File: config.mk
export PLATFORM = ihp-sg13g2
export DESIGN_NAME = br_issue_sched
export DESIGN_NICKNAME = d
export VERILOG_FILES = /design/src/rtl/br_issue_sched.sv
export SDC_FILE = /design/constraint.sdc
export NUM_CORES = 2
export LEC_CHECK = 0
export ABC_CLOCK_PERIOD_IN_PS = 18810
export BUFFER_PORTS_ARGS = -buffer_cell sg13g2_buf_4
export CAP_MARGIN = 10
export CORE_AREA = 30 30 362 365
export DETAILED_ROUTE_END_ITERATION = 16
export DIE_AREA = 0 0 392 395
export MAX_ROUTING_LAYER = Metal4
export PLACE_DENSITY = 0.87
export SYNTH_ARGS = -nofsm -noshare
export SYNTH_HDL_FRONTEND = slang
export SYNTH_SLANG_ARGS = --single-unit
export TNS_END_PERCENT = 20
File: constraint.sdc
create_clock -name clk -period 18.81 [get_ports clk]
set_input_delay 3.762 -clock clk [delete_from_list [all_inputs] [get_ports clk]]
set_output_delay 3.762 -clock clk [all_outputs]
set_load 0.005 [all_outputs]
File: src/rtl/br_issue_sched.sv
// Branch issue scheduler: compacting age-ordered queue that issues one
// branch at a time into a single branch unit and wakes up sources off the CDB.
package br_issue_sched_pkg;
  typedef struct packed {
    logic [31:0] pc;
    logic [31:0] imm;
    logic        bp;
    logic [31:0] bp_addr;
    logic [7:0]  gshare;
    logic [1:0]  pht_value;
  } decode_info_t;
endpackage

// Per-entry source wakeup: tag 0 is hard-wired ready.
module br_sched_wake #(
  parameter int PHYS_REG_BITS = 6
) (
  input  logic [PHYS_REG_BITS-1:0] prs1_i,
  input  logic [PHYS_REG_BITS-1:0] prs2_i,
  input  logic                     rdy1_i,
  input  logic                     rdy2_i,
  input  logic                     cdb_valid_i,
  input  logic [PHYS_REG_BITS-1:0] cdb_pd_i,
  output logic                     rdy1_o,
  output logic                     rdy2_o
);
  assign rdy1_o = rdy1_i | (prs1_i == '0) | (cdb_valid_i && (cdb_pd_i == prs1_i));
  assign rdy2_o = rdy2_i | (prs2_i == '0) | (cdb_valid_i && (cdb_pd_i == prs2_i));
endmodule

module br_issue_sched
  import br_issue_sched_pkg::*;
#(
  parameter int DEPTH         = 4,
  parameter int PHYS_REG_BITS = 6,
  parameter int ROB_IDX_BITS  = 5
) (
  input  logic                      clk,
  input  logic                      rst,
  input  logic                      alloc_valid,
  output logic                      alloc_ready,
  input  decode_info_t              alloc_decode,
  input  logic [PHYS_REG_BITS-1:0]  alloc_prs1,
  input  logic [PHYS_REG_BITS-1:0]  alloc_prs2,
  input  logic                      alloc_rs1_rdy,
  input  logic                      alloc_rs2_rdy,
  input  logic [ROB_IDX_BITS-1:0]   alloc_rob_idx,
  input  logic                      cdb_valid,
  input  logic [PHYS_REG_BITS-1:0]  cdb_pd,
  output logic                      issue_start,
  output decode_info_t              issue_decode,
  output logic [PHYS_REG_BITS-1:0]  issue_prs1,
  output logic [PHYS_REG_BITS-1:0]  issue_prs2,
  output logic [ROB_IDX_BITS-1:0]   issue_rob_idx,
  input  logic                      fu_valid,
  input  logic                      flush,
  output logic                      inflight,
  output logic [$clog2(DEPTH):0]    count
);
  localparam int CW = $clog2(DEPTH) + 1;
  localparam logic [CW-1:0] DEPTH_C = CW'(DEPTH);

  typedef struct packed {
    logic [PHYS_REG_BITS-1:0] prs1;
    logic [PHYS_REG_BITS-1:0] prs2;
    logic [ROB_IDX_BITS-1:0]  rob;
    decode_info_t             dec;
  } pay_t;

  typedef struct packed {
    logic vld;
    logic rdy1;
    logic rdy2;
    pay_t p;
  } ent_t;

  ent_t             ent_q   [DEPTH];
  ent_t             ent_ext [DEPTH+1];
  pay_t             pay_or  [DEPTH+1];
  ent_t             alloc_ent;
  logic [DEPTH-1:0] rdy_vec, sel_oh;
  logic [DEPTH:0]   any_below;
  logic [CW-1:0]    count_q, count_d, cnt_after;
  logic             inflight_q, inflight_d;
  logic             start_q, start_d;
  pay_t             pay_q, pay_d;
  logic             do_issue, alloc_fire;

  assign alloc_ready = !rst && !flush && (count_q < DEPTH_C);
  assign alloc_fire  = alloc_valid && alloc_ready;
  assign do_issue    = !inflight_q && !flush && any_below[DEPTH];
  assign cnt_after   = count_q - CW'(do_issue);

  assign alloc_ent.vld    = 1'b1;
  assign alloc_ent.rdy1   = alloc_rs1_rdy;
  assign alloc_ent.rdy2   = alloc_rs2_rdy;
  assign alloc_ent.p.prs1 = alloc_prs1;
  assign alloc_ent.p.prs2 = alloc_prs2;
  assign alloc_ent.p.rob  = alloc_rob_idx;
  assign alloc_ent.p.dec  = alloc_decode;

  assign any_below[0]   = 1'b0;
  assign pay_or[0]      = '0;
  assign ent_ext[DEPTH] = '0;

  for (genvar g = 0; g < DEPTH; g++) begin : g_lane
    ent_t sh, ent_d;
    logic wk1, wk2;

    assign ent_ext[g]     = ent_q[g];
    assign rdy_vec[g]     = ent_q[g].vld & ent_q[g].rdy1 & ent_q[g].rdy2;
    assign any_below[g+1] = any_below[g] | rdy_vec[g];
    assign sel_oh[g]      = rdy_vec[g] & ~any_below[g];
    assign pay_or[g+1]    = pay_or[g] | ({$bits(pay_t){sel_oh[g]}} & ent_q[g].p);

    // Lanes at or above the issued slot pull from the next-younger entry;
    // the new op lands at the post-compaction tail.
    always_comb begin
      sh = (do_issue && any_below[g+1]) ? ent_ext[g+1] : ent_q[g];
      if (alloc_fire && (cnt_after == CW'(g))) sh = alloc_ent;
    end

    br_sched_wake #(.PHYS_REG_BITS(PHYS_REG_BITS)) u_wake (
      .prs1_i      (sh.p.prs1),
      .prs2_i      (sh.p.prs2),
      .rdy1_i      (sh.rdy1),
      .rdy2_i      (sh.rdy2),
      .cdb_valid_i (cdb_valid),
      .cdb_pd_i    (cdb_pd),
      .rdy1_o      (wk1),
      .rdy2_o      (wk2)
    );

    always_comb begin
      ent_d      = sh;
      ent_d.rdy1 = wk1;
      ent_d.rdy2 = wk2;
      if (flush) ent_d = '0;
    end

    always_ff @(posedge clk or posedge rst) begin
      if (rst) ent_q[g] <= '0;
      else     ent_q[g] <= ent_d;
    end
  end

  always_comb begin
    count_d    = cnt_after + CW'(alloc_fire);
    inflight_d = inflight_q;
    start_d    = do_issue;
    pay_d      = do_issue ? pay_or[DEPTH] : pay_q;
    if (do_issue)                    inflight_d = 1'b1;
    else if (fu_valid && inflight_q) inflight_d = 1'b0;
    if (flush) begin
      count_d    = '0;
      inflight_d = 1'b0;
    end
  end

  always_ff @(posedge clk or posedge rst) begin
    if (rst) begin
      count_q    <= '0;
      inflight_q <= 1'b0;
      start_q    <= 1'b0;
      pay_q      <= '0;
    end else begin
      count_q    <= count_d;
      inflight_q <= inflight_d;
      start_q    <= start_d;
      pay_q      <= pay_d;
    end
  end

  assign count         = count_q;
  assign inflight      = inflight_q;
  assign issue_start   = start_q;
  assign issue_decode  = pay_q.dec;
  assign issue_prs1    = pay_q.prs1;
  assign issue_prs2    = pay_q.prs2;
  assign issue_rob_idx = pay_q.rob;
endmodule

==> results.md <==
### Yosys
* most area-consuming cells after synthesis: sg13g2_dfrbpq_1 (52%), sg13g2_a21oi_1 (11%), sg13g2_nor2_1 (4.5%)
* number of distinct library cell variants in the gate-level netlist after synthesis: 37
* cell with the most instances after synthesis: sg13g2_a21oi_1
* cell type contributing the most total cell area after synthesis: sg13g2_dfrbpq_1
* top cells by instance count after synthesis: sg13g2_a21oi_1 (700), sg13g2_dfrbpq_1 (637), sg13g2_inv_1 (472), sg13g2_nor2_1 (377)
* cell area after synthesis: 60180 µm²
* Synthesis Warnings: 1
* flops & latches, synth: 637
* syn_area_per_cell: 15.81 µm²
* leading register cell type out of synthesis: sg13g2_dfrbpq_1
* post-synthesis instance total: 3807
* Yosys top cell area share: 51.87%
* Seq/Total Area, Yosys: 51.87%
* Net Count, Synth: 3945

### Setup path
* slowest stage cell on the critical path: sg13g2_nor3_2
* launching element type of the critical path: primary input
* type of the setup path with the least slack: primary input to output port
* crit path cell chain: buf_4 -> nor3_2 -> buf_4
* required time at the endpoint of the critical path: 15.05 ns
* crit-path max FO: 7
* arrival time worst endpoint: 4.21 ns
* buffering stage count on the worst path with inverters included: 2
* crit path capture type: output port
* cell type with the highest occurrence count on the critical path: sg13g2_buf_4
* Crit path largest cell delay: 0.22 ns
* cell class contributing the biggest share of worst-path delay: buffers and inverters

### Pwr
* combinational share of power: 5.1%
* Flop pwr share: 59.2%
* clock power share: 35.7%
* VDD IR max: 0.001131 V
* reported net switching power: 521.1 µW
* power consumption: 3232 µW
* sw frac: 16.13%
* Power per Cell Area: 46.71 nW/µm²
* Power Internal: 2708 µW
* Leakage Power: 3.060 µW

### Status
* run status: complete, but fails checks
* violations in the final reports: max-fanout violations

### STA
* pin slew with the least headroom to its limit: 0.6980 ns
* number of max-fanout violations in the final report: 1
* unrepaired setup endpoints after global routing: false
* Setup TNS: 0 ns
* Worst Clk Skew: 0.02095 ns
* number of failing setup endpoints in the final timing report: 0
* Final Hold Viols: 0
* final critical path time including I/O delays and setup: 7.973 ns
* share of the clock period used by the worst path: 42.39%
* Peak Freq: 125.4 MHz
* number of slew-limit violations in the final report: 0
* Slew Limit Headroom: 72.16%

### Route
* routed wirelength normalized by instance count: 30.95 µm
* Via density: 6.839
* sum of Metal4 wire segment lengths after detailed routing: 9.894 mm
* vias post-DR: 29.99k
* DRC violation count after routing: 0
* detailed-routing iteration count for the pre-antenna-repair pass: 5
* number of nets with antenna violations after routing: 0
* final wirelength: 135.7 mm
* detailed-routing wirelength on Metal2: 66.04 mm
* Metal3 wire length: 59.77 mm
* initial drt markers: 2224

### Floorplan
* die area: 154800 µm²
* total number of tap cells: 0
* floorplan core area: 110300 µm²
* die width: 392 µm
* floorplan die height: 395 µm
* standard-cell rows: 88
* Top Ports: 268
* starting density of the core: 54.54%

### Cells and area
* Area Overhead vs Synth: 14.97%
* flip-flop and latch area: 31210 µm²
* share of cells above drive strength 1: 8.575%
* Antenna diodes: 0
* number of inserted filler cells in the final layout: 5233
* footprint of the multi-input gates: 22990 µm²
* # nets final: 4524

### Placed design
* Detail Placement HPWL: 105.0 mm
* routability congestion estimate from global placement: 0.6754
* number of buffers added on ports: 267

### CTS
* master cell of the clock root buffer: sg13g2_buf_16
* Skew-Pair Late Insertion Delay: 0.35 ns
* CTS Hold Bufs: 0
* CTS H-tree lvls: 4
* buffers from clock root to sink, at most: 3
* # clock sinks: 637
* Setup Fix Bufs, Post-CTS: 0
* cts repair resizes: 0
* Reg clk slew, reported paths: 0.02 ns
* number of buffers created by CTS: 97
* TritonCTS clock tree: built

### Global routing
* number of global-route vias before repair: 28.80k
* maximum number of pins on one net before global-route repair: 17
* global-route wire length before repair: 208.5 mm
* number of antenna violations at the first check in global routing: 0
* global-route usage over all layers: 15.45%
* GRT overflow: 0

### Flow run
* max-cap viol count: 0

### Worst hold path
* Hold Crit Class: flop to flop

## placed cells by master, fill, tap and decap left out, types with 2 or more instances in the layout
| cell type | n |
|---|---|
| sg13g2_a21oi_1 | 700 |
| sg13g2_dfrbpq_1 | 637 |
| sg13g2_buf_1 | 567 |
| sg13g2_inv_1 | 472 |
| sg13g2_nor2_1 | 377 |
| sg13g2_buf_4 | 267 |
| sg13g2_nor3_1 | 241 |
| sg13g2_a22oi_1 | 241 |
| sg13g2_o21ai_1 | 154 |
| sg13g2_nand2_1 | 150 |
| sg13g2_a221oi_1 | 126 |
| sg13g2_and3_1 | 114 |
| sg13g2_buf_16 | 97 |
| sg13g2_mux2_1 | 82 |
| sg13g2_and2_1 | 39 |
| sg13g2_xnor2_1 | 37 |
| sg13g2_nand3_1 | 14 |
| sg13g2_nor4_1 | 13 |
| sg13g2_nand4_1 | 11 |
| sg13g2_nor2b_1 | 9 |
| sg13g2_xor2_1 | 6 |
| sg13g2_nand2b_1 | 5 |
| sg13g2_and4_1 | 3 |
| sg13g2_nor3_2 | 3 |
| sg13g2_nand3b_1 | 3 |
| sg13g2_nor4_2 | 3 |
| sg13g2_or2_1 | 3 |
| sg13g2_a21o_1 | 2 |
| sg13g2_or4_1 | 2 |
## layer usage
layer   vias up  part of all wire [%]  track usage, %
Metal1    14750                     -               -
Metal2    13740                    49           27.34
Metal3     1505                    44           17.66
Metal4        0                   7.3          0.7725
Metal5        -                     0               -
## final timing paths
check | start | slack [ns] | to | cells past startpoint
max | flush | 10.84 | alloc_ready | 3
min | issue_decode[2]$_DFFE_PP0P_ | 0.28 | issue_decode[2]$_DFFE_PP0P_ | 2
max reg2reg | count[2]$_DFF_PP0_ | 15.38 | ent_ext[306]$_DFFE_PP0P_ | 15
min reg2reg | issue_decode[2]$_DFFE_PP0P_ | 0.28 | issue_decode[2]$_DFFE_PP0P_ | 2
max in group asynchronous | rst | 13.18 | issue_decode[36]$_DFFE_PP0P_ | 10
min in group asynchronous | rst | 3.76 | inflight$_DFFE_PP0P_ | 2
## metrics by stage
step	utilization (%)	setup slack [ns]	instance area, µm²	std cells	hold WS, ns
2_1_floorplan	-	4.157	60180	3807	0.2702
4_1_cts	62.71	10.84	69190	4385	0.2854
6_report	62.71	10.84	69190	4385	0.2821
5_1_grt	62.71	10.82	69190	4385	0.2903
3_3_place_gp	58.70	10.87	64760	4287	0.2746
3_5_place_dp	58.70	10.87	64760	4287	0.2786
## cell type report
class	count	share of cell area (%)
Timing Repair Buffer	834	11.55
Clock buffer	98	6.394
Sequential cell	637	45.10
Inverter	473	3.729
Multi-Input combinational cell	2343	33.22
## power by group through the flow
| stage | clock, µW | sequential, µW | combinational, µW |
|---|---|---|---|
| after floorplan | 0 | 1980 | 99.5 |
| after global placement | 0 | 1930 | 155 |
| after detailed placement | 0 | 1930 | 161 |
| after CTS | 1150 | 1910 | 163 |
| after global routing | 1210 | 1920 | 181 |
| final | 1150 | 1910 | 165 |
## cells by family (layout without fill, tap and decap cells)
group / Yosys count / in the layout / synth area share, %
compound gates: 1224 / 1224 / 20.33
simple gates: 993 / 993 / 14.32
xor+xnor: 43 / 43 / 1.037
buf+inv: 827 / 1405 / 9.945
mux: 83 / 83 / 2.506
flops: 637 / 637 / 51.87
## state kept, by name (all words and copies together) (netlist names)
signal,flops
issue_prs2,6
issue_rob_idx,5
issue_decode,107
issue_start,1
count,3
issue_prs1,6
ent_ext,508
inflight,1
## worst register-to-register path: cells and delay by family, from the launching register on
kind	cells	stage delay, ns
mux	1	0.28
simple gates	3	0.94
compound gates	1	0.06
flops	1	0.22
buf+inv	10	1.80
Note: power is estimated with default switching activity, not from simulation.
